This run uses the IHP SG13G2 PDK with a modified .lib file. The gates' delay, capacitance and power values were changed, so the results differ from those of the original IHP SG13G2. The other PDK files (.lef, .gds, wire RC) are unchanged.

**config.mk**
```make
export PLATFORM = ihp-sg13g2
export DESIGN_NAME = ifm_wgt_feeder
export DESIGN_NICKNAME = d
export VERILOG_FILES = /design/src/rtl/ifm_wgt_feeder_pkg.sv /design/src/rtl/ifm_wgt_feeder_pad_raster_counter.sv /design/src/rtl/ifm_wgt_feeder.sv
export SDC_FILE = /design/constraint.sdc
export NUM_CORES = 1
export LEC_CHECK = 0
export BUFFER_PORTS_ARGS = -buffer_cell sg13g2_buf_2
export CAP_MARGIN = 20
export CORE_ASPECT_RATIO = 0.6
export CORE_MARGIN = 25
export CORE_UTILIZATION = 25
export DETAILED_ROUTE_END_ITERATION = 10
export GPL_TIMING_DRIVEN = 0
export LIB_FILES = /design/modified/sg13g2_stdcell_typ_1p20V_25C.lib
export PLACE_DENSITY = 0.49
export SYNTH_ARGS = -nofsm -noshare
export SYNTH_HDL_FRONTEND = slang
export SYNTH_SLANG_ARGS = --single-unit
```
**constraint.sdc**
```tcl
create_clock -name clk -period 3.5 [get_ports clk]
set_input_delay 0.7 -clock clk [delete_from_list [all_inputs] [get_ports clk]]
set_output_delay 0.7 -clock clk [all_outputs]
set_load 0.01 [all_outputs]
```
**src/rtl/ifm_wgt_feeder_pkg.sv**
```systemverilog
// Shared FSM encoding, default layer geometry and elaboration-time size helpers
// for the ifm/weight feeder.
package ifm_wgt_feeder_pkg;

  typedef enum logic [2:0] {
    S_IDLE     = 3'd0,
    S_START    = 3'd1,
    S_RUN      = 3'd2,
    S_WAIT_END = 3'd3,
    S_DONE     = 3'd4
  } state_t;

  // Geometry of the default configuration (28x28, K=5, PAD=2, CI=3, CO=8).
  localparam int PADDED    = 28 + 2 * 2;
  localparam int WGT_TOTAL = 8 * 3 * 5 * 5;
  localparam int IFM_TOTAL = 8 * 3 * PADDED * PADDED;

  function automatic int padded_side(input int ifm_size, input int pad);
    return ifm_size + 2 * pad;
  endfunction

  function automatic int wgt_words(input int co, input int ci, input int k);
    return co * ci * k * k;
  endfunction

  function automatic int cnt_width(input int n);
    return (n <= 1) ? 1 : $clog2(n);
  endfunction

endpackage

```
**src/rtl/ifm_wgt_feeder_pad_raster_counter.sv**
```systemverilog
// Walks one full padded ifm (channel, row, column), flags border positions and
// keeps the interior memory address as a running count.
module pad_raster_counter
  import ifm_wgt_feeder_pkg::*;
#(
  parameter int IFM_SIZE   = 28,
  parameter int PAD        = 2,
  parameter int CI         = 3,
  parameter int ADDR_WIDTH = 16
) (
  input  logic                  clk,
  input  logic                  rst,
  input  logic                  clear,
  input  logic                  step,
  input  logic                  last_pass,
  output logic                  pad,
  output logic [ADDR_WIDTH-1:0] addr,
  output logic                  wrap,
  output logic                  last
);

  localparam int SIDE = padded_side(IFM_SIZE, PAD);
  localparam int XW   = cnt_width(SIDE);
  localparam int CW   = cnt_width(CI);

  logic [XW-1:0]         x;
  logic [XW-1:0]         y;
  logic [CW-1:0]         ci;
  logic [ADDR_WIDTH-1:0] addr_q;
  logic                  x_end;
  logic                  y_end;
  logic                  ci_end;

  assign x_end  = (x == XW'(SIDE - 1));
  assign y_end  = (y == XW'(SIDE - 1));
  assign ci_end = (ci == CW'(CI - 1));
  assign wrap   = x_end && y_end && ci_end;
  assign last   = wrap && last_pass;
  assign pad    = (int'(x) < PAD) || (int'(x) >= IFM_SIZE + PAD) ||
                  (int'(y) < PAD) || (int'(y) >= IFM_SIZE + PAD);
  assign addr   = addr_q;

  // Interior words are contiguous in memory in raster order, so the address
  // just counts interior positions and restarts when the ifm is replayed.
  always_ff @(posedge clk or posedge rst) begin
    if (rst) begin
      x      <= '0;
      y      <= '0;
      ci     <= '0;
      addr_q <= '0;
    end else if (clear) begin
      x      <= '0;
      y      <= '0;
      ci     <= '0;
      addr_q <= '0;
    end else if (step) begin
      if (wrap) addr_q <= '0;
      else if (!pad) addr_q <= addr_q + 1'b1;
      x <= x_end ? '0 : x + 1'b1;
      if (x_end) begin
        y <= y_end ? '0 : y + 1'b1;
        if (y_end) ci <= ci_end ? '0 : ci + 1'b1;
      end
    end
  end

endmodule

```
**src/rtl/ifm_wgt_feeder.sv**
```systemverilog
// Feeds weight and zero-padded ifm words from two read-latency-1 memories to a
// convolution accelerator that pulls each stream with its own read strobe.
module ifm_wgt_feeder #(
  parameter int IFM_WIDTH    = 16,
  parameter int WEIGHT_WIDTH = 16,
  parameter int IFM_SIZE     = 28,
  parameter int KERNEL_SIZE  = 5,
  parameter int PAD          = 2,
  parameter int CI           = 3,
  parameter int CO           = 8,
  parameter int ADDR_WIDTH   = 16
) (
  input  logic                    clk,
  input  logic                    rst,
  input  logic                    start,
  output logic                    busy,
  output logic                    done,
  output logic                    err,
  output logic                    start_conv,
  input  logic                    ifm_read,
  input  logic                    wgt_read,
  input  logic                    end_conv,
  output logic [IFM_WIDTH-1:0]    ifm,
  output logic [WEIGHT_WIDTH-1:0] wgt,
  output logic                    ifm_mem_en,
  output logic [ADDR_WIDTH-1:0]   ifm_mem_addr,
  input  logic [IFM_WIDTH-1:0]    ifm_mem_rdata,
  output logic                    wgt_mem_en,
  output logic [ADDR_WIDTH-1:0]   wgt_mem_addr,
  input  logic [WEIGHT_WIDTH-1:0] wgt_mem_rdata
);

  import ifm_wgt_feeder_pkg::*;

  localparam int WGT_WORDS = wgt_words(CO, CI, KERNEL_SIZE);
  localparam int WW        = cnt_width(WGT_WORDS + 1);
  localparam int PW        = cnt_width(CO);

  state_t                state;
  state_t                next_state;
  logic                  early_end;
  logic [WW-1:0]         wgt_cnt;
  logic [PW-1:0]         pass_cnt;
  logic                  pass_end;
  logic                  wgt_exh;
  logic                  ifm_exh;
  logic                  streaming;
  logic                  accept;
  logic                  ifm_serve;
  logic                  ifm_bad;
  logic                  wgt_serve;
  logic                  wgt_bad;
  logic                  pad_q;
  logic                  zero_q;
  logic                  raster_pad;
  logic [ADDR_WIDTH-1:0] raster_addr;
  logic                  raster_wrap;
  logic                  raster_last;

  // Strobe contract: each ifm_read/wgt_read high for one cycle in RUN consumes
  // exactly one word; its memory access is issued in that same cycle and the
  // word is presented on ifm/wgt from the next cycle until the next strobe.
  assign streaming  = (state == S_RUN) || (state == S_WAIT_END);
  assign accept     = (state == S_IDLE) && start;
  assign wgt_exh    = (wgt_cnt == WW'(WGT_WORDS));
  assign pass_end   = (pass_cnt == PW'(CO - 1));
  assign ifm_serve  = ifm_read && streaming && !ifm_exh;
  assign ifm_bad    = ifm_read && !ifm_serve;
  assign wgt_serve  = wgt_read && streaming && !wgt_exh;
  assign wgt_bad    = wgt_read && !wgt_serve;

  assign ifm_mem_en   = ifm_serve && !raster_pad;
  assign ifm_mem_addr = ifm_mem_en ? raster_addr : '0;
  assign wgt_mem_en   = wgt_serve;
  assign wgt_mem_addr = wgt_serve ? ADDR_WIDTH'(wgt_cnt) : '0;
  assign ifm          = pad_q ? '0 : ifm_mem_rdata;
  assign wgt          = zero_q ? '0 : wgt_mem_rdata;

  assign busy       = (state == S_START) || (state == S_RUN) || (state == S_WAIT_END);
  assign start_conv = (state == S_START);
  assign done       = (state == S_DONE);

  pad_raster_counter #(
    .IFM_SIZE  (IFM_SIZE),
    .PAD       (PAD),
    .CI        (CI),
    .ADDR_WIDTH(ADDR_WIDTH)
  ) u_raster (
    .clk      (clk),
    .rst      (rst),
    .clear    (accept),
    .step     (ifm_serve),
    .last_pass(pass_end),
    .pad      (raster_pad),
    .addr     (raster_addr),
    .wrap     (raster_wrap),
    .last     (raster_last)
  );

  always_comb begin
    next_state = state;
    early_end  = 1'b0;
    case (state)
      S_IDLE:     if (start) next_state = S_START;
      S_START:    next_state = S_RUN;
      S_RUN: begin
        if (end_conv) begin
          next_state = S_DONE;
          early_end  = !(ifm_exh && wgt_exh);
        end else if (ifm_exh && wgt_exh) begin
          next_state = S_WAIT_END;
        end
      end
      S_WAIT_END: if (end_conv) next_state = S_DONE;
      S_DONE:     next_state = S_IDLE;
      default:    next_state = S_IDLE;
    endcase
  end

  always_ff @(posedge clk or posedge rst) begin
    if (rst) begin
      state    <= S_IDLE;
      wgt_cnt  <= '0;
      pass_cnt <= '0;
      ifm_exh  <= 1'b0;
      pad_q    <= 1'b1;
      zero_q   <= 1'b1;
      err      <= 1'b0;
    end else begin
      state <= next_state;
      err   <= (accept ? 1'b0 : err) | ifm_bad | wgt_bad | early_end;
      if (accept) begin
        wgt_cnt  <= '0;
        pass_cnt <= '0;
        ifm_exh  <= 1'b0;
        pad_q    <= 1'b1;
        zero_q   <= 1'b1;
      end else begin
        if (wgt_serve) wgt_cnt <= wgt_cnt + 1'b1;
        if (ifm_serve && raster_wrap) pass_cnt <= pass_end ? '0 : pass_cnt + 1'b1;
        if (ifm_serve && raster_last) ifm_exh <= 1'b1;
        if (ifm_serve) pad_q <= raster_pad;
        else if (ifm_bad) pad_q <= 1'b1;
        if (wgt_serve) zero_q <= 1'b0;
        else if (wgt_bad) zero_q <= 1'b1;
      end
    end
  end

endmodule

```
**ihp-sg13g2_excerpts/config.mk**
```make
# Some lines of ihp-sg13g2/config.mk
# The design's config.mk overrides what is set with ?=.
export DONT_USE_CELLS += \
sg13g2_lgcp_1 \
sg13g2_sighold \
sg13g2_slgcp_1 \
sg13g2_dfrbp_2
export CORE_MARGIN ?= 17.5
export PLACE_DENSITY ?= 0.65
export MIN_ROUTING_LAYER    ?= Metal2
export MAX_ROUTING_LAYER    ?= Metal5
```
**ihp-sg13g2_excerpts/tech.lef**
```lef
# Some lines of ihp-sg13g2/lef/sg13g2_tech.lef
LAYER Metal1
  TYPE ROUTING ;
  DIRECTION HORIZONTAL ;
  PITCH 0.42 ;
  WIDTH 0.16 ;
END Metal1
LAYER Metal2
  TYPE ROUTING ;
  DIRECTION VERTICAL ;
  PITCH 0.48 ;
  WIDTH 0.20 ;
END Metal2
LAYER Metal3
  TYPE ROUTING ;
  DIRECTION HORIZONTAL ;
  PITCH 0.42 ;
  WIDTH 0.20 ;
END Metal3
LAYER Metal4
  TYPE ROUTING ;
  DIRECTION VERTICAL ;
  PITCH 0.48 ;
  WIDTH 0.20 ;
END Metal4
LAYER Metal5
  TYPE ROUTING ;
  DIRECTION HORIZONTAL ;
  PITCH 0.42 ;
  WIDTH 0.20 ;
END Metal5
# Some lines of ihp-sg13g2/lef/sg13g2_stdcell.lef
SITE CoreSite
  CLASS CORE ;
  SIZE 0.48 BY 3.78 ;
END CoreSite
```
**ihp-sg13g2_excerpts/setRC.tcl**
```tcl
# Some lines of ihp-sg13g2/setRC.tcl
# kohm/um and pF/um, for estimates until the routed wires are extracted.
set_layer_rc -layer Metal2 -resistance 2.53519E-03 -capacitance 1.69121E-04
set_layer_rc -layer Metal3 -resistance 1.54329E-03 -capacitance 1.82832E-04
set_layer_rc -layer Metal4 -resistance 6.31424E-04 -capacitance 1.66454E-04
set_layer_rc -layer Metal5 -resistance 6.84051E-04 -capacitance 8.57431E-05
set_wire_rc -signal -resistance 2.07259E-03 -capacitance 1.73072E-04
set_wire_rc -clock -resistance 2.48603E-03 -capacitance 1.44812E-04
```
**ihp-sg13g2_excerpts/modified/cells.lib**
```liberty
/* modified .lib (not the original values) */
/* Excerpt of the modified library that the flow read. Cells: for some kinds of gate, the type with
   the most instances after synthesis (run 1). Some cells of the worst setup path after synthesis
   (run 1) are included. Delay tables are given for some arcs of that path, cut to the rows and
   columns near its slews and loads. Further tables are examples, with their first few index points
   only. Everything else is left out. */
/* /design/modified/sg13g2_stdcell_typ_1p20V_25C.lib (modified) */
library (sg13g2_stdcell_typ_1p20V_25C) {
  delay_model : table_lookup;
  capacitive_load_unit (1,pf);
  leakage_power_unit : "1pW";
  time_unit : "1ns";
  voltage_unit : "1V";
  input_threshold_pct_fall : 50;
  input_threshold_pct_rise : 50;
  nom_voltage : 1.2;
  output_threshold_pct_fall : 50;
  output_threshold_pct_rise : 50;
  slew_lower_threshold_pct_fall : 20;
  slew_lower_threshold_pct_rise : 20;
  slew_upper_threshold_pct_fall : 80;
  slew_upper_threshold_pct_rise : 80;
  power_lut_template (POWER_7x7ds1) {
    variable_1 : input_transition_time;
    variable_2 : total_output_net_capacitance;
  }
  lu_table_template (TIMING_DELAY_7x7ds1) {
    variable_1 : input_net_transition;
    variable_2 : total_output_net_capacitance;
  }
  power_lut_template (passive_POWER_7x1ds1) {
    variable_1 : input_transition_time;
  }
  cell (sg13g2_a21oi_1) {
    area : 9.072;
    cell_leakage_power : 144.241;
    pin (Y) {
      direction : "output";
      function : "!((A1*A2)+B1)";
      timing () {
        related_pin : "A1";
        timing_sense : negative_unate;
        timing_type : combinational;
        cell_rise (TIMING_DELAY_7x7ds1) {
          index_1 ("0.0186, 0.0966, 0.174");
          index_2 ("0.001, 0.0234, 0.039");
          values ( \
            "0.0713035, 0.271629, 0.408479", \
            "0.110425, 0.320966, 0.458461", \
            "0.13184, 0.362447, 0.501691" \
          );
        }
      }
    }
    pin (A1) {
      direction : "input";
      capacitance : 0.00244128;
      rise_capacitance : 0.0024186;
      fall_capacitance : 0.00246396;
    }
    pin (A2) {
      direction : "input";
      capacitance : 0.00247009;
      rise_capacitance : 0.00250761;
      fall_capacitance : 0.00243256;
    }
    pin (B1) {
      direction : "input";
      capacitance : 0.00233141;
      rise_capacitance : 0.00238853;
      fall_capacitance : 0.00227431;
    }
  }
  cell (sg13g2_and2_1) {
    area : 9.072;
    cell_leakage_power : 217.424;
    pin (X) {
      direction : "output";
      function : "(A*B)";
      internal_power () {
        related_pin : "B";
        rise_power (POWER_7x7ds1) {
          index_1 ("0.0186, 0.0966, 0.174");
          index_2 ("0.001, 0.0234, 0.039");
          values ( \
            "0.00993285, 0.0104444, 0.0104474", \
            "0.00961947, 0.0100774, 0.0101999", \
            "0.00956239, 0.00994414, 0.00998832" \
          );
        }
      }
    }
    pin (A) {
      direction : "input";
      capacitance : 0.00172894;
      rise_capacitance : 0.00173017;
      fall_capacitance : 0.0017277;
    }
    pin (B) {
      direction : "input";
      capacitance : 0.00172456;
      rise_capacitance : 0.00176086;
      fall_capacitance : 0.00168826;
    }
  }
  cell (sg13g2_and3_1) {
    area : 12.7008;
    pin (X) {
      direction : "output";
      function : "(A*B*C)";
      timing () {
        related_pin : "B";
        timing_sense : positive_unate;
        timing_type : combinational;
        cell_rise (TIMING_DELAY_7x7ds1) {
          index_1 ("0.0966, 0.174");
          index_2 ("0.001, 0.0234, 0.039");
          values ( \
            "0.131079, 0.208029, 0.252612", \
            "0.154082, 0.232713, 0.277396" \
          );
        }
      }
    }
    pin (A) {
      direction : "input";
      capacitance : 0.00172429;
      rise_capacitance : 0.00171945;
      fall_capacitance : 0.00172912;
    }
    pin (B) {
      direction : "input";
      capacitance : 0.0017098;
      rise_capacitance : 0.00173844;
      fall_capacitance : 0.00168116;
    }
    pin (C) {
      direction : "input";
      capacitance : 0.00171529;
      rise_capacitance : 0.00175209;
      fall_capacitance : 0.00167848;
    }
  }
  cell (sg13g2_buf_1) {
    area : 7.2576;
    cell_leakage_power : 114.73;
    pin (X) {
      direction : "output";
      function : "A";
      timing () {
        related_pin : "A";
        timing_sense : positive_unate;
        timing_type : combinational;
        cell_fall (TIMING_DELAY_7x7ds1) {
          index_1 ("0.0186, 0.0966, 0.174");
          index_2 ("0.0234, 0.039");
          values ( \
            "0.156442, 0.207022", \
            "0.206097, 0.256773", \
            "0.237023, 0.287857" \
          );
        }
      }
    }
    pin (A) {
      direction : "input";
      capacitance : 0.00185598;
      rise_capacitance : 0.00188004;
      fall_capacitance : 0.00183192;
    }
  }
  cell (sg13g2_dfrbpq_1) {
    area : 48.9888;
    cell_leakage_power : 612.619;
    pin (Q) {
      direction : "output";
      function : "IQ";
      timing () {
        related_pin : "CLK";
        timing_sense : non_unate;
        timing_type : rising_edge;
        cell_rise (TIMING_DELAY_7x7ds1) {
          index_1 ("0.0186, 0.0966");
          index_2 ("0.001, 0.0234, 0.039");
          values ( \
            "0.182885, 0.259221, 0.3099", \
            "0.226843, 0.303851, 0.354667" \
          );
        }
      }
    }
    pin (CLK) {
      direction : "input";
      capacitance : 0.00213265;
      rise_capacitance : 0.0022864;
      fall_capacitance : 0.00195328;
      internal_power () {
        rise_power (passive_POWER_7x1ds1) {
          index_1 ("0.0186, 0.0966, 0.174");
          values ( \
            "0.0079537, 0.00767556, 0.00769457" \
          );
        }
      }
    }
    pin (D) {
      direction : "input";
      capacitance : 0.00109311;
      rise_capacitance : 0.00108534;
      fall_capacitance : 0.00110088;
    }
    pin (RESET_B) {
      direction : "input";
      capacitance : 0.00391673;
      rise_capacitance : 0.00392437;
      fall_capacitance : 0.00391035;
    }
    ff (IQ,IQN) {
      clear : "RESET_B'";
      clocked_on : "CLK";
      next_state : "D";
    }
  }
  cell (sg13g2_inv_1) {
    area : 5.4432;
    cell_leakage_power : 69.9336;
    pin (Y) {
      direction : "output";
      function : "!(A)";
      timing () {
        related_pin : "A";
        timing_sense : negative_unate;
        timing_type : combinational;
        cell_rise (TIMING_DELAY_7x7ds1) {
          index_1 ("0.0186, 0.0966, 0.174");
          index_2 ("0.001, 0.0234");
          values ( \
            "0.0205647, 0.0848969", \
            "0.0398334, 0.127379", \
            "0.0494593, 0.16103" \
          );
        }
      }
    }
    pin (A) {
      direction : "input";
      capacitance : 0.00209324;
      rise_capacitance : 0.00213102;
      fall_capacitance : 0.00205547;
    }
  }
  cell (sg13g2_mux2_1) {
    area : 18.144;
    cell_leakage_power : 335.021;
    pin (X) {
      direction : "output";
      function : "(!S*A0)+(S*A1)";
      timing () {
        related_pin : "A0";
        timing_sense : positive_unate;
        timing_type : combinational;
        cell_rise (TIMING_DELAY_7x7ds1) {
          index_1 ("0.0186, 0.0966");
          index_2 ("0.001, 0.0234");
          values ( \
            "0.130641, 0.247419", \
            "0.189366, 0.306694" \
          );
        }
      }
    }
    pin (A0) {
      direction : "input";
      capacitance : 0.00191858;
      rise_capacitance : 0.00194788;
      fall_capacitance : 0.00188928;
    }
    pin (A1) {
      direction : "input";
      capacitance : 0.00199038;
      rise_capacitance : 0.00201956;
      fall_capacitance : 0.0019612;
    }
    pin (S) {
      direction : "input";
      capacitance : 0.00348471;
      rise_capacitance : 0.00351665;
      fall_capacitance : 0.00345278;
    }
  }
  cell (sg13g2_nand2_1) {
    area : 7.2576;
    cell_leakage_power : 142.992;
    pin (Y) {
      direction : "output";
      function : "!(A*B)";
      timing () {
        related_pin : "A";
        timing_sense : negative_unate;
        timing_type : combinational;
        cell_fall (TIMING_DELAY_7x7ds1) {
          index_1 ("0.0186, 0.0966, 0.174");
          index_2 ("0.001, 0.0234, 0.039");
          values ( \
            "0.0298478, 0.122901, 0.186004", \
            "0.0524019, 0.163943, 0.227875", \
            "0.065115, 0.199186, 0.267488" \
          );
        }
      }
    }
    pin (A) {
      direction : "input";
      capacitance : 0.00274163;
      rise_capacitance : 0.00278126;
      fall_capacitance : 0.00270201;
    }
    pin (B) {
      direction : "input";
      capacitance : 0.00282921;
      rise_capacitance : 0.00294123;
      fall_capacitance : 0.00271719;
    }
  }
  cell (sg13g2_nor2_1) {
    area : 7.2576;
    cell_leakage_power : 115.264;
    pin (Y) {
      direction : "output";
      function : "!(A+B)";
      timing () {
        related_pin : "B";
        timing_sense : negative_unate;
        timing_type : combinational;
        cell_rise (TIMING_DELAY_7x7ds1) {
          index_1 ("0.0186, 0.0966, 0.174");
          index_2 ("0.001, 0.0234, 0.039");
          values ( \
            "0.0336715, 0.15949, 0.245078", \
            "0.0554024, 0.193029, 0.278712", \
            "0.0671405, 0.224627, 0.311533" \
          );
        }
      }
      internal_power () {
        related_pin : "B";
        rise_power (POWER_7x7ds1) {
          index_1 ("0.0186, 0.0966");
          index_2 ("0.001, 0.0234");
          values ( \
            "0.00141704, 0.00168208", \
            "0.00136412, 0.0015214" \
          );
        }
      }
    }
    pin (A) {
      direction : "input";
      capacitance : 0.00252376;
      rise_capacitance : 0.00250011;
      fall_capacitance : 0.00254742;
    }
    pin (B) {
      direction : "input";
      capacitance : 0.00242282;
      rise_capacitance : 0.002484;
      fall_capacitance : 0.00236163;
    }
  }
  cell (sg13g2_nor2b_1) {
    area : 9.072;
    pin (Y) {
      direction : "output";
      function : "!(A+!B_N)";
      timing () {
        related_pin : "B_N";
        timing_sense : positive_unate;
        timing_type : combinational;
        cell_rise (TIMING_DELAY_7x7ds1) {
          index_1 ("0.0186, 0.0966");
          index_2 ("0.001, 0.0234, 0.039");
          values ( \
            "0.0682961, 0.193039, 0.278344", \
            "0.100158, 0.225136, 0.310703" \
          );
        }
      }
    }
    pin (A) {
      direction : "input";
      capacitance : 0.00242649;
      rise_capacitance : 0.00248783;
      fall_capacitance : 0.00236515;
    }
    pin (B_N) {
      direction : "input";
      capacitance : 0.00188072;
      rise_capacitance : 0.00190579;
      fall_capacitance : 0.00185566;
    }
  }
  cell (sg13g2_o21ai_1) {
    area : 9.072;
    cell_leakage_power : 219.087;
    pin (Y) {
      direction : "output";
      function : "!((A1+A2)*B1)";
      timing () {
        related_pin : "A1";
        timing_sense : negative_unate;
        timing_type : combinational;
        cell_rise (TIMING_DELAY_7x7ds1) {
          index_1 ("0.0186, 0.0966, 0.174");
          index_2 ("0.001, 0.0234");
          values ( \
            "0.0775361, 0.259407", \
            "0.110604, 0.296997", \
            "0.132105, 0.329167" \
          );
        }
      }
    }
    pin (A1) {
      direction : "input";
      capacitance : 0.00229265;
      rise_capacitance : 0.00235564;
      fall_capacitance : 0.00222967;
    }
    pin (A2) {
      direction : "input";
      capacitance : 0.00227161;
      rise_capacitance : 0.00239873;
      fall_capacitance : 0.00214449;
    }
    pin (B1) {
      direction : "input";
      capacitance : 0.00218255;
      rise_capacitance : 0.00224374;
      fall_capacitance : 0.00212136;
    }
  }
  cell (sg13g2_or3_1) {
    area : 12.7008;
    cell_leakage_power : 128.019;
    pin (X) {
      direction : "output";
      function : "(A+B+C)";
      timing () {
        related_pin : "A";
        timing_sense : positive_unate;
        timing_type : combinational;
        cell_rise (TIMING_DELAY_7x7ds1) {
          index_1 ("0.0186, 0.0966");
          index_2 ("0.001, 0.0234");
          values ( \
            "0.0664931, 0.136163", \
            "0.108605, 0.178681" \
          );
        }
      }
    }
    pin (A) {
      direction : "input";
      capacitance : 0.00249046;
      rise_capacitance : 0.00250062;
      fall_capacitance : 0.00248031;
    }
    pin (B) {
      direction : "input";
      capacitance : 0.00242652;
      rise_capacitance : 0.0024618;
      fall_capacitance : 0.00239124;
    }
    pin (C) {
      direction : "input";
      capacitance : 0.00230696;
      rise_capacitance : 0.00239941;
      fall_capacitance : 0.00221451;
    }
  }
  cell (sg13g2_tielo) {
    area : 7.2576;
    cell_leakage_power : 74.0454;
    pin (L_LO) {
      direction : "output";
      function : "0";
    }
  }
  cell (sg13g2_xnor2_1) {
    area : 14.5152;
    cell_leakage_power : 198.662;
    pin (Y) {
      direction : "output";
      function : "!(A^B)";
      timing () {
        related_pin : "A";
        timing_sense : non_unate;
        timing_type : combinational;
        cell_rise (TIMING_DELAY_7x7ds1) {
          index_1 ("0.0186, 0.0966");
          index_2 ("0.001, 0.0234");
          values ( \
            "0.0669072, 0.22929", \
            "0.100783, 0.268857" \
          );
        }
      }
    }
    pin (A) {
      direction : "input";
      capacitance : 0.00416012;
      rise_capacitance : 0.00418469;
      fall_capacitance : 0.00413556;
    }
    pin (B) {
      direction : "input";
      capacitance : 0.00376535;
      rise_capacitance : 0.00378111;
      fall_capacitance : 0.00374959;
    }
  }
}
```
The following results are with the modified .lib, not the original.
Word level (Yosys, flattened, before mapping)
Index checks and enable logic that the tools add are counted.
{"block": "classes", "n_reduce_logical": 39, "n_lt_le_gt_ge": 4, "addsub": 6, "eq_ne": 13, "bitwise": 3, "mux": 41}
{"operator": "16-bit 2-to-1 mux", "count": 7}
{"operator": "5-bit 2-to-1 mux", "count": 7}
{"operator": "10-bit 2-to-1 mux", "count": 3}
{"operator": "3-bit 2-to-1 mux", "count": 7}
{"operator": "16-bit by 1-bit adder with 16-bit output, second input constant", "count": 1}
{"operator": "1-bit logical AND", "count": 14}
{"operator": "3-bit one-hot mux with 4 select lines", "count": 1}
{"operator": "2-bit nonzero test", "count": 6}
{"operator": "1-bit 2-to-1 mux", "count": 11}
{"operator": "10-bit by 1-bit adder with 10-bit output, second input constant", "count": 1}
{"operator": "5-bit by 1-bit adder with 5-bit output, second input constant", "count": 2}
{"operator": "10-bit equality test, second input constant", "count": 1}
{"operator": "5-bit equality test, second input constant", "count": 2}
{"operator": "5-bit >= comparator, second input constant", "count": 2}
{"operator": "5-bit by 2-bit less-than comparator with 1-bit output, second input constant", "count": 2}
{"operator": "2-bit 2-to-1 mux", "count": 5}
{"operator": "3-bit by 2-bit equality test with 1-bit output, second input constant", "count": 2}
{"operator": "3-bit equality test, second input constant", "count": 2}
{"operator": "1-bit zero test", "count": 6}
{"operator": "1-bit logical OR", "count": 6}
{"operator": "3-bit by 2-bit inequality test with 1-bit output, second input constant", "count": 2}
{"operator": "3-bit AND reduction", "count": 2}
{"operator": "3-bit nonzero test", "count": 2}
{"operator": "2-bit inequality test, second input constant", "count": 2}
{"operator": "other kinds (7)", "count": 10}
{"block": "word_totals", "out_inout_bits": 70, "register_bits": 48, "inputBits": 38}

Longest topological paths before layout
Gate-level depths: netlist (run 1).
{"block": "logic_depth", "word_depth": 9, "mapped_depth": 7, "ltp_nobuf": 6}

Hierarchy
A second synthesis (run 1) with hierarchy kept.
{"block": "hier_totals", "hier_cells": 375, "area_unflattened_um2": 5552.1}
{"module": "pad_raster_counter", "seq_area_each_um2": 1371.7, "instances": 1, "area_each_um2": 2995.6, "cells_per_inst": 189}
{"module": "ifm_wgt_feeder", "seq_area_each_um2": 979.8, "instances": 1, "area_each_um2": 2556.5, "cells_per_inst": 186}

Worst setup path before layout (run 1)
OpenSTA, ideal clock, no wires.
{"block": "synth_path", "path_type": "input port to output port", "from": "input port ifm_read", "to": "output port ifm_mem_addr[10]", "arrival_time_ps": 1365, "setup_slack_ps": 1435, "stages": 5, "cell_sequence": "nor2b_1 -> and3_1 -> nand2_1 -> buf_1 -> nor2_1"}
{"block": "synth_between", "elab_chain_len": 4}
{"item": "start, declared", "line": "ifm_wgt_feeder.sv:20", "rtl": "input logic ifm_read,"}
{"item": "1-bit logical AND (2 in series)", "line": "ifm_wgt_feeder.sv:67", "rtl": "assign ifm_serve = ifm_read && streaming && !ifm_exh;"}
{"item": "1-bit logical AND", "line": "ifm_wgt_feeder.sv:72", "rtl": "assign ifm_mem_en = ifm_serve && !raster_pad;"}
{"item": "16-bit 2-to-1 mux", "line": "ifm_wgt_feeder.sv:73", "rtl": "assign ifm_mem_addr = ifm_mem_en ? raster_addr : '0;"}
{"item": "end, declared", "line": "ifm_wgt_feeder.sv:26", "rtl": "output logic [ADDR_WIDTH-1:0] ifm_mem_addr,"}
No other way between the ends.

Worst setup path after layout (run 1)
{"block": "layout_path", "from": "input port ifm_read", "to": "output port ifm_mem_addr[2]"}
The elaborated chain is that of the path after synthesis.

Cells and area after synthesis (run 1), for the excerpt's cell types
{"cell_type": "and2_1", "count": 59, "total_area_um2": 535.2}
{"cell_type": "dfrbpq_1", "count": 48, "total_area_um2": 2351.5}
{"cell_type": "nor2_1", "count": 42, "total_area_um2": 304.8}
{"cell_type": "nand2_1", "count": 19, "total_area_um2": 137.9}
{"cell_type": "buf_1", "count": 16, "total_area_um2": 116.1}
{"cell_type": "xnor2_1", "count": 15, "total_area_um2": 217.7}
{"cell_type": "inv_1", "count": 12, "total_area_um2": 65.3}
{"cell_type": "o21ai_1", "count": 10, "total_area_um2": 90.7}
{"cell_type": "or3_1", "count": 6, "total_area_um2": 76.2}
{"cell_type": "a21oi_1", "count": 5, "total_area_um2": 45.4}
{"cell_type": "mux2_1", "count": 2, "total_area_um2": 36.3}
{"cell_type": "and3_1", "count": 2, "total_area_um2": 25.4}
{"cell_type": "nor2b_1", "count": 2, "total_area_um2": 18.1}
{"cell_type": "tielo", "count": 1, "total_area_um2": 7.3}
{"cell_type": "types not in the excerpt (17)", "count": 82, "total_area_um2": 963.4}
{"cell_type": "all cells", "count": 321, "total_area_um2": 4991.4}

Cell delays on the worst setup path before layout (run 1)
OpenSTA, ideal clock, no wires.
{"block": "synth_path_start", "path_type": "input port to output port", "port_arrival_ns": 0.7000}
{"cell_type": "nor2b_1", "arc": "B_N to Y", "edge_in_out": "rise to rise", "in_slew_ns": 0.0000, "fanout": 5, "load_cap_pF": 0.0100, "arc_delay_ns": 0.1105, "t_out_ns": 0.8105}
{"cell_type": "and3_1", "arc": "B to X", "edge_in_out": "rise to rise", "in_slew_ns": 0.0973, "fanout": 4, "load_cap_pF": 0.0114, "arc_delay_ns": 0.1672, "t_out_ns": 0.9776}
{"cell_type": "nand2_1", "arc": "A to Y", "edge_in_out": "rise to fall", "in_slew_ns": 0.0658, "fanout": 3, "load_cap_pF": 0.0084, "arc_delay_ns": 0.0781, "t_out_ns": 1.0558}
{"cell_type": "buf_1", "arc": "A to X", "edge_in_out": "fall to fall", "in_slew_ns": 0.0764, "fanout": 10, "load_cap_pF": 0.0235, "arc_delay_ns": 0.1936, "t_out_ns": 1.2494}
{"cell_type": "nor2_1", "arc": "B to Y", "edge_in_out": "fall to rise", "in_slew_ns": 0.1168, "fanout": 1, "load_cap_pF": 0.0100, "arc_delay_ns": 0.1158, "t_out_ns": 1.3652}
{"block": "synth_path_end", "arrival_time_ns": 1.3652, "required_time_ns": 2.8000, "setup_slack_ns": 1.4348}

The following results are with the modified .lib, not the original.
==> results.md, run 1 <==
- Well tap count: 0
- Multi-input logic area: 2373 um^2
- Reg power frac: 51.8%
- Top post-synthesis cells by count: and2_1, dfrbpq_1, nor2_1, nand2_1, nand3_1
- Crit share post-route: 76.37%
- Routed wl Metal4: 47 um
- DR iter-0 viols: 99
- Top-count cell post-synth: and2_1
- Grt total ovfl: 0
- Origin of the worst setup path: ifm_read
- Sequential area share after synthesis: 47.11%
- Setup crit end kind: output pin
- Number of global-route vias before repair: 2680
- Drt via density: 5.533
- Final hold viol count: 0
- # fillers: 1294
- Crit path max fanout: 8
- Share of the synthesized area in the top cell type: 47.11%
- Critical path class: in -> out
- I/O pin count: 108
- Worst reg2reg path endpoint: u_raster.addr[0]
- DIE AREA: 37060 um^2
- CTS clk-pin slew, worst paths: 0.04 ns
- Clock Latency Late Sink: 0.25 ns
- Critical Path End: ifm_mem_addr[2]
- Placed Area: 6075 um^2
- Cell Pwr Density: 182.9 nW/um^2
- Core Region: 19250 um^2
- Share of layout cells above drive strength 1: 25.77%
- Top post-synthesis cells by area: dfrbpq_1, and2_1, nor2_1, xnor2_1, xor2_1
- Top FF cell, synth: dfrbpq_1
- Status: finished clean
- Setup Fix Bufs, Post-CTS: 0
- Post-DR wirelength/cell: 29.50 um
- First-pass GRT wire length: 19.89 mm
- Register Area: 2351 um^2
- Final setup vio count: 0
- Measured slew at the worst slew-check pin: 0.3902 ns
- Drt pass-1 iters: 4
- Residual DRC: 0
- Routed wl Metal3: 6.484 mm
- Avg Synthesized Cell Area: 15.55 um^2
- Largest net degree at the start of global routing: 9
- N_diodes: 0
- Initial antenna violation count: 0
- Clock tree buffer depth: 2
- # resized after CTS: 0
- Row cnt: 28
- Worst setup SP type: input port
- Initial cell density of the core: 25.92%
- FF-to-FF path depth: 8
- Die Wd: 232.4 um
- Unrepaired setup endpoints after global routing: no
- H-tree lvl count: 3
- Chip height: 159.5 um
- Vias: 2512
- Fmax: 374.1 MHz
- Clock tree from TritonCTS: done
- Flop2flop setup slack: 1.59 ns
- Sum Neg Setup Slack: 0 ns
- Dominant cell type by area after synthesis: dfrbpq_1
- Net Switching: 0.2921 mW
- RD Place Congestion: 0.6091
- Clock Sinks: 48
- HP Class: reg -> reg
- Worst flop-to-flop path startpoint: state[1]
- P_leak: 1066 nW
- Fin nets: 494
- Max Cap Viol: 0
- Worst vdd ir: 1.490 mV
- CTS buffer count: 9
- Critical path arrival: 1.97 ns
- HPWL Detailed: 11.34 mm
- Min Clock Period, post-route: 2.673 ns
- Worst slew margin: 84.44%
- P&R area growth vs syn: 25.95%
- Cells after synthesis: 321
- Post-synthesis cell type count: 31
- Port Buf Inserts: 101
- Synth Warn #: 1
- Post-route Metal2 wirelength: 6.861 mm
- Clk_skew: 0.003231 ns
- Logic pwr share: 23.4%
- Sw Share: 25.40%
- Total Wirelength: 13.39 mm
- Internal: 0.8568 mW
- GRT Total Usage: 4.788%
- Final ANT Viol Nets: 0
- Max-fanout violation count: 0
- Post-CTS Hold Fix Bufs: 0
- Hold path depth: 2
- Final Max Tran Viols: 0
- Mapped Area: 4991 um^2
- Clock root cell: buf_8
- Clock share of power: 24.8%
- Post-synthesis register bit count: 48
- CP required: 2.80 ns
- Post-route cell area: 6287 um^2
==> per-stage QoR <==
stage | setup slack (ns) | hold slack, ns | util (%) | instances | power [mW]
floorplan | 1.435 | 0.3041 | - | 326 | 0.7473
global placement | 0.8879 | 0.3257 | 30.87 | 427 | 0.8657
detailed placement | 0.8169 | 0.3286 | 31.55 | 445 | 0.8790
CTS | 0.8079 | 0.3411 | 32.65 | 454 | 1.168
global route | 0.6388 | 0.3566 | 32.65 | 454 | 1.220
finish | 0.8271 | 0.3414 | 32.65 | 454 | 1.150
==> state kept, by name, indices dropped and copies added (netlist names) <==
register	count
err	1
wgt_cnt	10
u_raster.x	5
zero_q	1
ifm_exh	1
pad_q	1
u_raster.addr	16
pass_cnt	3
state	3
u_raster.y	5
u_raster.ci	2
==> critical path, cell delays in order <==
cell	delay, ns
buf_2	0.09
nor2b_1	0.16
and3_1	0.22
nand2_1	0.12
buf_1	0.18
buf_1	0.25
nor2_1	0.10
buf_2	0.15
==> placed cells by master (no fill, tap or decap) <==
cell        n
nand4_1     9
and3_1      2
xor2_1     14
or3_1       6
o21ai_1    10
nor3_1      6
nand2b_1    6
nor2b_1     2
or4_1       2
a21o_2      1
nand3b_1    2
buf_2     101
nor2b_2     1
or2_1       1
nor4_1     10
xnor2_1    15
a21o_1      1
nor2_1     42
mux2_1      2
buf_1      34
a22oi_1     1
and2_1     59
dfrbpq_1   48
and4_1      5
nand3_1    18
a21oi_1     5
inv_2       1
tielo       6
inv_1      12
nand2_1    19
buf_8      12
nor3_2      1
==> worst min-delay path by stage <==
stage                   end         from
finish              ifm_exh  pass_cnt[2]
detailed placement  ifm_exh  pass_cnt[2]
floorplan           ifm_exh      ifm_exh
global placement    ifm_exh  pass_cnt[2]
CTS                 ifm_exh  pass_cnt[2]
global route        ifm_exh  pass_cnt[2]
==> cell families after synthesis <==
logic type / Yosys count / share of synthesized area, %
buf+inv: 32 / 5.198
simple gates: 191 / 34.90
other cells: 1 / 0.1454
mux: 2 / 0.7270
compound gates: 18 / 3.489
xor+xnor: 29 / 8.433
flops: 48 / 47.11
==> cell type report <==
| cell class | count | share of cell area, % |
|---|---|---|
| multi-input cells | 240 | 37.75 |
| clock buffers | 9 | 3.377 |
| repair buffers | 119 | 16.65 |
| flip-flops and latches | 48 | 37.40 |
| plain buffers | 19 | 2.973 |
| inverters | 13 | 1.154 |
| tie cells | 6 | 0.6926 |
==> layer usage <==
metal   part of all wire (%)  vias to the layer above  global-route usage, %
Metal2                    51                     1136                  10.79
Metal3                    48                       16                  8.568
Metal4                  0.35                        0                      0
Metal5                     0                        -                      0
Metal1                     -                     1360                      -
==> power by group through the flow <==
| stage | Sequential (mW) | Combinational (mW) | Clock, mW |
|---|---|---|---|
| after floorplan | 0.595 | 0.152 | 0 |
| after global placement | 0.604 | 0.261 | 0 |
| after detailed placement | 0.604 | 0.275 | 0 |
| after CTS | 0.597 | 0.276 | 0.295 |
| after global routing | 0.601 | 0.306 | 0.313 |
| final | 0.596 | 0.269 | 0.285 |
No activity file was read; power rests on OpenSTA's default activity.
==> run 2, diff against run 1 <==
--- a/config.mk
+++ b/config.mk
@@ -5,6 +5,7 @@
 export SDC_FILE = /design/constraint.sdc
 export NUM_CORES = 1
 export LEC_CHECK = 0
+export ABC_AREA = 1
 export BUFFER_PORTS_ARGS = -buffer_cell sg13g2_buf_2
 export CAP_MARGIN = 20
 export CORE_ASPECT_RATIO = 0.6
==> constraint.sdc (replaced) <==
create_clock -name clk -period 2.7 [get_ports clk]
set_input_delay 0.54 -clock clk [delete_from_list [all_inputs] [get_ports clk]]
set_output_delay 0.54 -clock clk [all_outputs]
set_load 0.01 [all_outputs]
The following results are with the modified .lib, not the original.
==> results.md, run 2 <==
- Status: finished clean
- Critical path arrival: 1.94 ns (-0.03 ns)
- Row cnt: 28 (unchanged)
- Max Cap Viol: 0 (unchanged)
- Chip height: 158.0 um (-0.92%)
- Worst reg2reg path endpoint: u_raster.addr[15]
- Die Wd: 230.0 um (-1.0%)
- Slowest stage cell on the critical path: buf_1
- Share of the synthesized area in the top cell type: 48.39% (+1.3 points)
- Grt total ovfl: 0 (unchanged)
- Hold Path Origin: u_raster.addr[9]
- CP max stage delay: 0.22 ns (-0.03 ns)
- Worst setup SP type: input port
- P_leak: 1054 nW (-1.1%)
- Hold path depth: 2 (unchanged)
- Total Wirelength: 12.11 mm (-9.6%)
- Max reg flops: 16 (unchanged)
- Crit share post-route: 91.94%
- Final setup vio count: 0 (unchanged)
- Worst path most repeated cell: buf_2
- Clock root cell: buf_8
- Worst vdd ir: 5.014 mV (+240%)
- First-pass GRT wire length: 18.36 mm (-7.7%)
- GRT Total Usage: 4.483% (-0.31 points)
- Post-synthesis register bit count: 48 (unchanged)
- Fmax: 402.9 MHz
- Most frequent cells in the layout: buf_2, nor2_1, inv_1
- Clock Latency Late Sink: 0.26 ns (about the same)
- Crit path max fanout: 8 (unchanged)
- Top post-synthesis cells by count: nor2_1, inv_1, dfrbpq_1, nor2b_1, nor3_1
- Cell Pwr Density: 287.9 nW/um^2 (+57%)
- Well tap count: 0 (unchanged)
- Dominant cell type by area after synthesis: dfrbpq_1
- Largest net degree at the start of global routing: 9 (unchanged)
- Final Max Tran Viols: 0 (unchanged)
- Drt pass-1 iters: 4 (unchanged)
- HP Class: reg -> reg
- Clk_skew: 0.003942 ns (+0.0007111 ns)
- Initial cell density of the core: 25.57% (-0.35 points)
- Setup Fix Bufs, Post-CTS: 0 (unchanged)
- CTS clk-pin slew, worst paths: 0.04 ns (about the same)
- Dpl cells: 483 (+8.5%)
- Unrepaired setup endpoints after global routing: no
- CTS buffer count: 9 (unchanged)
- HPWL Detailed: 10.25 mm (-9.6%)
- Vias: 2556 (+1.8%)
- Clock Sinks: 48 (unchanged)
- N_diodes: 0 (unchanged)
- Synth Warn #: 1 (unchanged)
- # fillers: 1281 (-1.0%)
- Post-synthesis cell type count: 24 (-23%)
- Port Buf Inserts: 101 (unchanged)
- Mapped Area: 4859 um^2 (-2.7%)
- RD Place Congestion: 0.5550 (-8.9%)
- CP required: 2.16 ns (-0.64 ns)
- Top FF cell, synth: dfrbpq_1
- Clock tree from TritonCTS: done
- Post-route cell area: 6149 um^2 (-2.2%)
- Initial antenna violation count: 0 (unchanged)
- I/O pin count: 108 (unchanged)
- Fin nets: 532 (+7.7%)
- Final hold viol count: 0 (unchanged)
- H-tree lvl count: 3 (unchanged)
- Placed Area: 5935 um^2 (-2.3%)
- Post-DR wirelength/cell: 24.61 um (-17%)
- Worst slew margin: 88.14% (+3.7 points)
- Sequence of cells on the critical path: buf_2 > inv_1 > nor3_2 > o21ai_1 > nand2b_1 > buf_2 > buf_1 > buf_1 > buf_2 > nor2_1 > buf_2
- Top-count cell post-synth: nor2_1
- Number of global-route vias before repair: 2796 (+4.3%)
- P&R area growth vs syn: 26.55%
- Residual DRC: 0 (unchanged)
- Max-fanout violation count: 0 (unchanged)
- WHS: 0.3310 ns (-0.01039 ns)
- Crit path max-delay family: buffers and inverters
- Drt via density: 5.195 (-6.1%)
- Clock tree buffer depth: 2 (unchanged)
- Avg Synthesized Cell Area: 13.50 um^2 (-13%)
- Hold path endpoint: u_raster.addr[9]
- Core Region: 19000 um^2 (-1.3%)
- DIE AREA: 36330 um^2 (-2.0%)
- Sequential area share after synthesis: 48.39% (+1.3 points)
- Measured slew at the worst slew-check pin: 0.2973 ns (-0.09290 ns)
- Crit path buf inv count: 7 (+3)
- Min Clock Period, post-route: 2.482 ns
- FF-to-FF path depth: 14 (+6)
- Setup crit end kind: output pin
- Sum Neg Setup Slack: 0 ns (unchanged)
- Top post-synthesis cells by area: dfrbpq_1, nor2_1, nor2b_1, nor3_1, inv_1
- Flop2flop setup slack: 0.61 ns (-0.98 ns)
- Cells after synthesis: 360 (+12%)
- Post-CTS Hold Fix Bufs: 0 (unchanged)
- Critical path class: in -> out
- DR iter-0 viols: 83 (-16%)
- Commonest non-fill, non-tap cell in the layout: buf_2
- Final ANT Viol Nets: 0 (unchanged)
- Layout Cells excl Fill: 492 (+8.4%)
- Final core occ: 32.36% (-0.29 points)
- # resized after CTS: 0 (unchanged)
- Share of layout cells above drive strength 1: 25.20% (-0.57 points)
- Worst flop-to-flop path startpoint: state[0]
## run 2: cells by family after synthesis
logic type	Yosys count	synth area share [%]
AOI/OAI and AO/OA	33	6.534
xor gates and xnor gates	1	0.2987
buffers and inverters	72	9.074
DFF	48	48.39
other	1	0.1494
and+or+nand+nor	205	35.55
## run 2: where the power goes
part / internal [mW] / total (mW) / switching (mW)
clock: 0.216 / 0.370 / 0.153
combinational: 0.191 / 0.480 / 0.289
sequential: 0.850 / 0.920 / 0.0694
## run 2: worst register-to-register path, stage by stage (launching register included)
cell and delay, ns:
dfrbpq_1 0.25, nor2_2 0.08, nand2_2 0.07, nor2b_2 0.06, buf_8 0.11, buf_1 0.24
nor2_1 0.10, nor2_1 0.07, nand3_1 0.20, nand2_2 0.10, nand3_1 0.27, nor3_2 0.19
nand2_2 0.08, nand2_1 0.04, nor2b_1 0.08
## run 2: routing by layer
layer / track usage [%] / wire length (um) / vias to the layer above
Metal3: 7.457 / 5616 / 10
Metal5: 0 / 0 / -
Metal2: 10.86 / 6454 / 1122
Metal1: - / - / 1424
Metal4: 0 / 35 / 0
## run 2: how the worst max path moves through the flow
stage / startpoint / end / slack (ns) / cells after the start
global route: ifm_read / ifm_mem_addr[13] / 0.03 / 11
floorplan: ifm_read / ifm_mem_addr[11] / 0.89 / 7
global placement: ifm_read / ifm_mem_addr[13] / 0.44 / 9
CTS: ifm_read / ifm_mem_addr[11] / 0.14 / 11
finish: ifm_read / ifm_mem_addr[11] / 0.22 / 11
detailed placement: ifm_read / ifm_mem_addr[11] / 0.15 / 11
## run 2: through the flow
stage	setup slack, ns	power (mW)
global placement	0.4412	1.398
global route	0.03036	1.901
finish	0.2177	1.770
CTS	0.1389	1.799
floorplan	0.8941	1.203
detailed placement	0.1479	1.418
## run 2: area by class of cell
class                   instances  area [um^2]  area share, %
inverters                      57        313.9          5.105
clock buffers                   9        212.3          3.452
multi-input cells             239         2059          33.49
tie cells                       6        43.55         0.7082
plain buffers                  15        127.0          2.066
flip-flops and latches         48         2351          38.24
repair buffers                118         1041          16.94
==> run 3, diff against run 2 <==
--- a/config.mk
+++ b/config.mk
@@ -10,11 +10,11 @@
 export CAP_MARGIN = 20
 export CORE_ASPECT_RATIO = 0.6
 export CORE_MARGIN = 25
-export CORE_UTILIZATION = 25
+export CORE_UTILIZATION = 50
 export DETAILED_ROUTE_END_ITERATION = 10
 export GPL_TIMING_DRIVEN = 0
 export LIB_FILES = /design/modified/sg13g2_stdcell_typ_1p20V_25C.lib
-export PLACE_DENSITY = 0.49
+export PLACE_DENSITY = 0.84
 export SYNTH_ARGS = -nofsm -noshare
 export SYNTH_HDL_FRONTEND = slang
 export SYNTH_SLANG_ARGS = --single-unit
The following results are with the modified .lib, not the original.
==> results.md, run 3 (same netlist as run 2, synthesis figures left out) <==
- Largest net degree at the start of global routing: 9 (unchanged)
- Flop2flop setup slack: 0.59 ns (-0.02 ns)
- Crit path max fanout: 8 (unchanged)
- CTS clk-pin slew, worst paths: 0.07 ns (+0.03 ns)
- DIE AREA: 22400 um^2 (-38%)
- Max Cap Viol: 0 (unchanged)
- Worst setup SP type: flop
- Fmax: 405.4 MHz (+0.63%)
- Drt via density: 5.441 (+4.7%)
- HPWL Detailed: 9.816 mm (-4.3%)
- Most frequent cells in the layout: buf_2, nor2_1, inv_1
- Clock root cell: buf_4
- Status: finished clean
- Number of global-route vias before repair: 2764 (-1.1%)
- Clock Sinks: 48 (unchanged)
- First-pass GRT wire length: 17.77 mm (-3.2%)
- Well tap count: 0 (unchanged)
- Vias: 2677 (+4.7%)
- Unrepaired setup endpoints after global routing: no
- CP required: 2.16 ns (about the same)
- HP Class: reg -> reg
- RD Place Congestion: 0.6205 (+12%)
- Share of layout cells above drive strength 1: 25.41% (+0.20 points)
- Core Region: 9101 um^2 (-52%)
- Grt total ovfl: 0 (unchanged)
- H-tree lvl count: 3 (unchanged)
- Crit share post-route: 91.36% (-0.57 points)
- Clk_skew: 0.009019 ns (+0.005076 ns)
- Worst vdd ir: 4.082 mV (-19%)
- Commonest non-fill, non-tap cell in the layout: buf_2
- Final setup vio count: 0 (unchanged)
- Sum Neg Setup Slack: 0 ns (unchanged)
- Clock tree from TritonCTS: done
- Total Wirelength: 11.66 mm (-3.7%)
- Critical path arrival: 1.93 ns (about the same)
- Max reg flops: 16 (unchanged)
- Final hold viol count: 0 (unchanged)
- Max-fanout violation count: 0 (unchanged)
- Drt pass-1 iters: 4 (unchanged)
- Final ANT Viol Nets: 0 (unchanged)
- Die Wd: 177.3 um (-23%)
- FF-to-FF path depth: 12 (-2)
- Setup crit end kind: output pin
- DR iter-0 viols: 111 (+34%)
- Worst flop-to-flop path startpoint: state[1]
- Residual DRC: 0 (unchanged)
- Post-DR wirelength/cell: 23.69 um (-3.7%)
- Row cnt: 19 (-32%)
- WHS: 0.3374 ns (+0.006369 ns)
- N_diodes: 0 (unchanged)
- Chip height: 126.4 um (-20%)
- Origin of the worst setup path: state[1]
- Final Power: 1.643 mW (-7.2%)
- I/O pin count: 108 (unchanged)
- P_leak: 279.5 nW (-73%)
- P&R area growth vs syn: 24.91%
- Port Buf Inserts: 101 (unchanged)
- Final Max Tran Viols: 0 (unchanged)
- Clock tree buffer depth: 2 (unchanged)
- Clock Latency Late Sink: 0.34 ns (+0.08 ns)
- Post-CTS Hold Fix Bufs: 0 (unchanged)
- GRT Total Usage: 6.987% (+2.5 points)
- Worst reg2reg path endpoint: u_raster.addr[12]
- Worst slew margin: 87.72% (-0.43 points)
- Min Clock Period, post-route: 2.467 ns (-0.01545 ns)
- Measured slew at the worst slew-check pin: 0.3080 ns (+0.01067 ns)
- Critical path class: reg -> out
- Critical Path End: ifm_mem_addr[12]
- Cell Pwr Density: 270.8 nW/um^2 (-5.9%)
- CTS buffer count: 9 (unchanged)
- Initial antenna violation count: 0 (unchanged)
- Fin nets: 532 (unchanged)
- Initial cell density of the core: 53.39% (+28 points)
[run 3: cell count changes in the layout (fill, tap and decap cells not counted)]
cell   delta
buf_4     +9
buf_8     -9
buf_1     -1
buf_2     +1
[run 3: how the worst min path moves through the flow]
stage,startpoint,endpoint,slack (ns),depth (start not counted)
floorplan,u_raster.addr[11],u_raster.addr[11],0.30,2
global placement,wgt_cnt[7],wgt_cnt[7],0.32,2
detailed placement,wgt_cnt[4],wgt_cnt[4],0.32,2
CTS,wgt_cnt[4],wgt_cnt[4],0.34,2
global route,u_raster.addr[12],u_raster.addr[12],0.37,2
finish,wgt_cnt[4],wgt_cnt[4],0.34,2
[run 3: stage by stage]
| stage | std cells | setup WS, ns | instance area (um^2) | util (%) |
|---|---|---|---|---|
| after floorplan | 365 | 0.8941 | 4895 | - |
| after global placement | 466 | 0.4968 | 5812 | 63.86 |
| after detailed placement | 483 | 0.1852 | 5935 | 65.21 |
| after CTS | 492 | 0.07591 | 6066 | 66.65 |
| after global routing | 492 | 0.01616 | 6069 | 66.69 |
| final | 492 | 0.2332 | 6069 | 66.69 |
[run 3: what timing repair did]
action	CTS	global route
setup buffers	0	0
endpoints found under the setup margin	0	8
gates resized for setup	0	2
[run 3: cell type report]
type | instances | area, um^2
inverter | 57 | 313.9
sequential | 48 | 2351
fill | 474 | 3032
multi-input combinational | 239 | 2059
clock buffer | 9 | 130.6
buffer | 15 | 127.0
timing repair buffer | 118 | 1043
tie | 6 | 43.55
[run 3: per-layer routing]
layer / track usage (%) / wire length, um
Metal5: 0 / 0
Metal4: 0 / 230
Metal3: 11.61 / 5411
Metal2: 16.92 / 6014
[run 3: worst max-delay path, cell delays in order, from the launching register on]
cell and delay (ns):
dfrbpq_1 0.28, nand2_2 0.13, nor3_2 0.13, o21ai_1 0.08, nand2b_1 0.09, buf_2 0.13
buf_2 0.19, buf_1 0.17, buf_2 0.18, nor2_1 0.07, buf_2 0.14
[run 3: where the power goes]
group	switching (mW)	internal, mW
clock network	0.132	0.108
registers	0.0705	0.846
logic	0.294	0.192
total	0.497	1.15
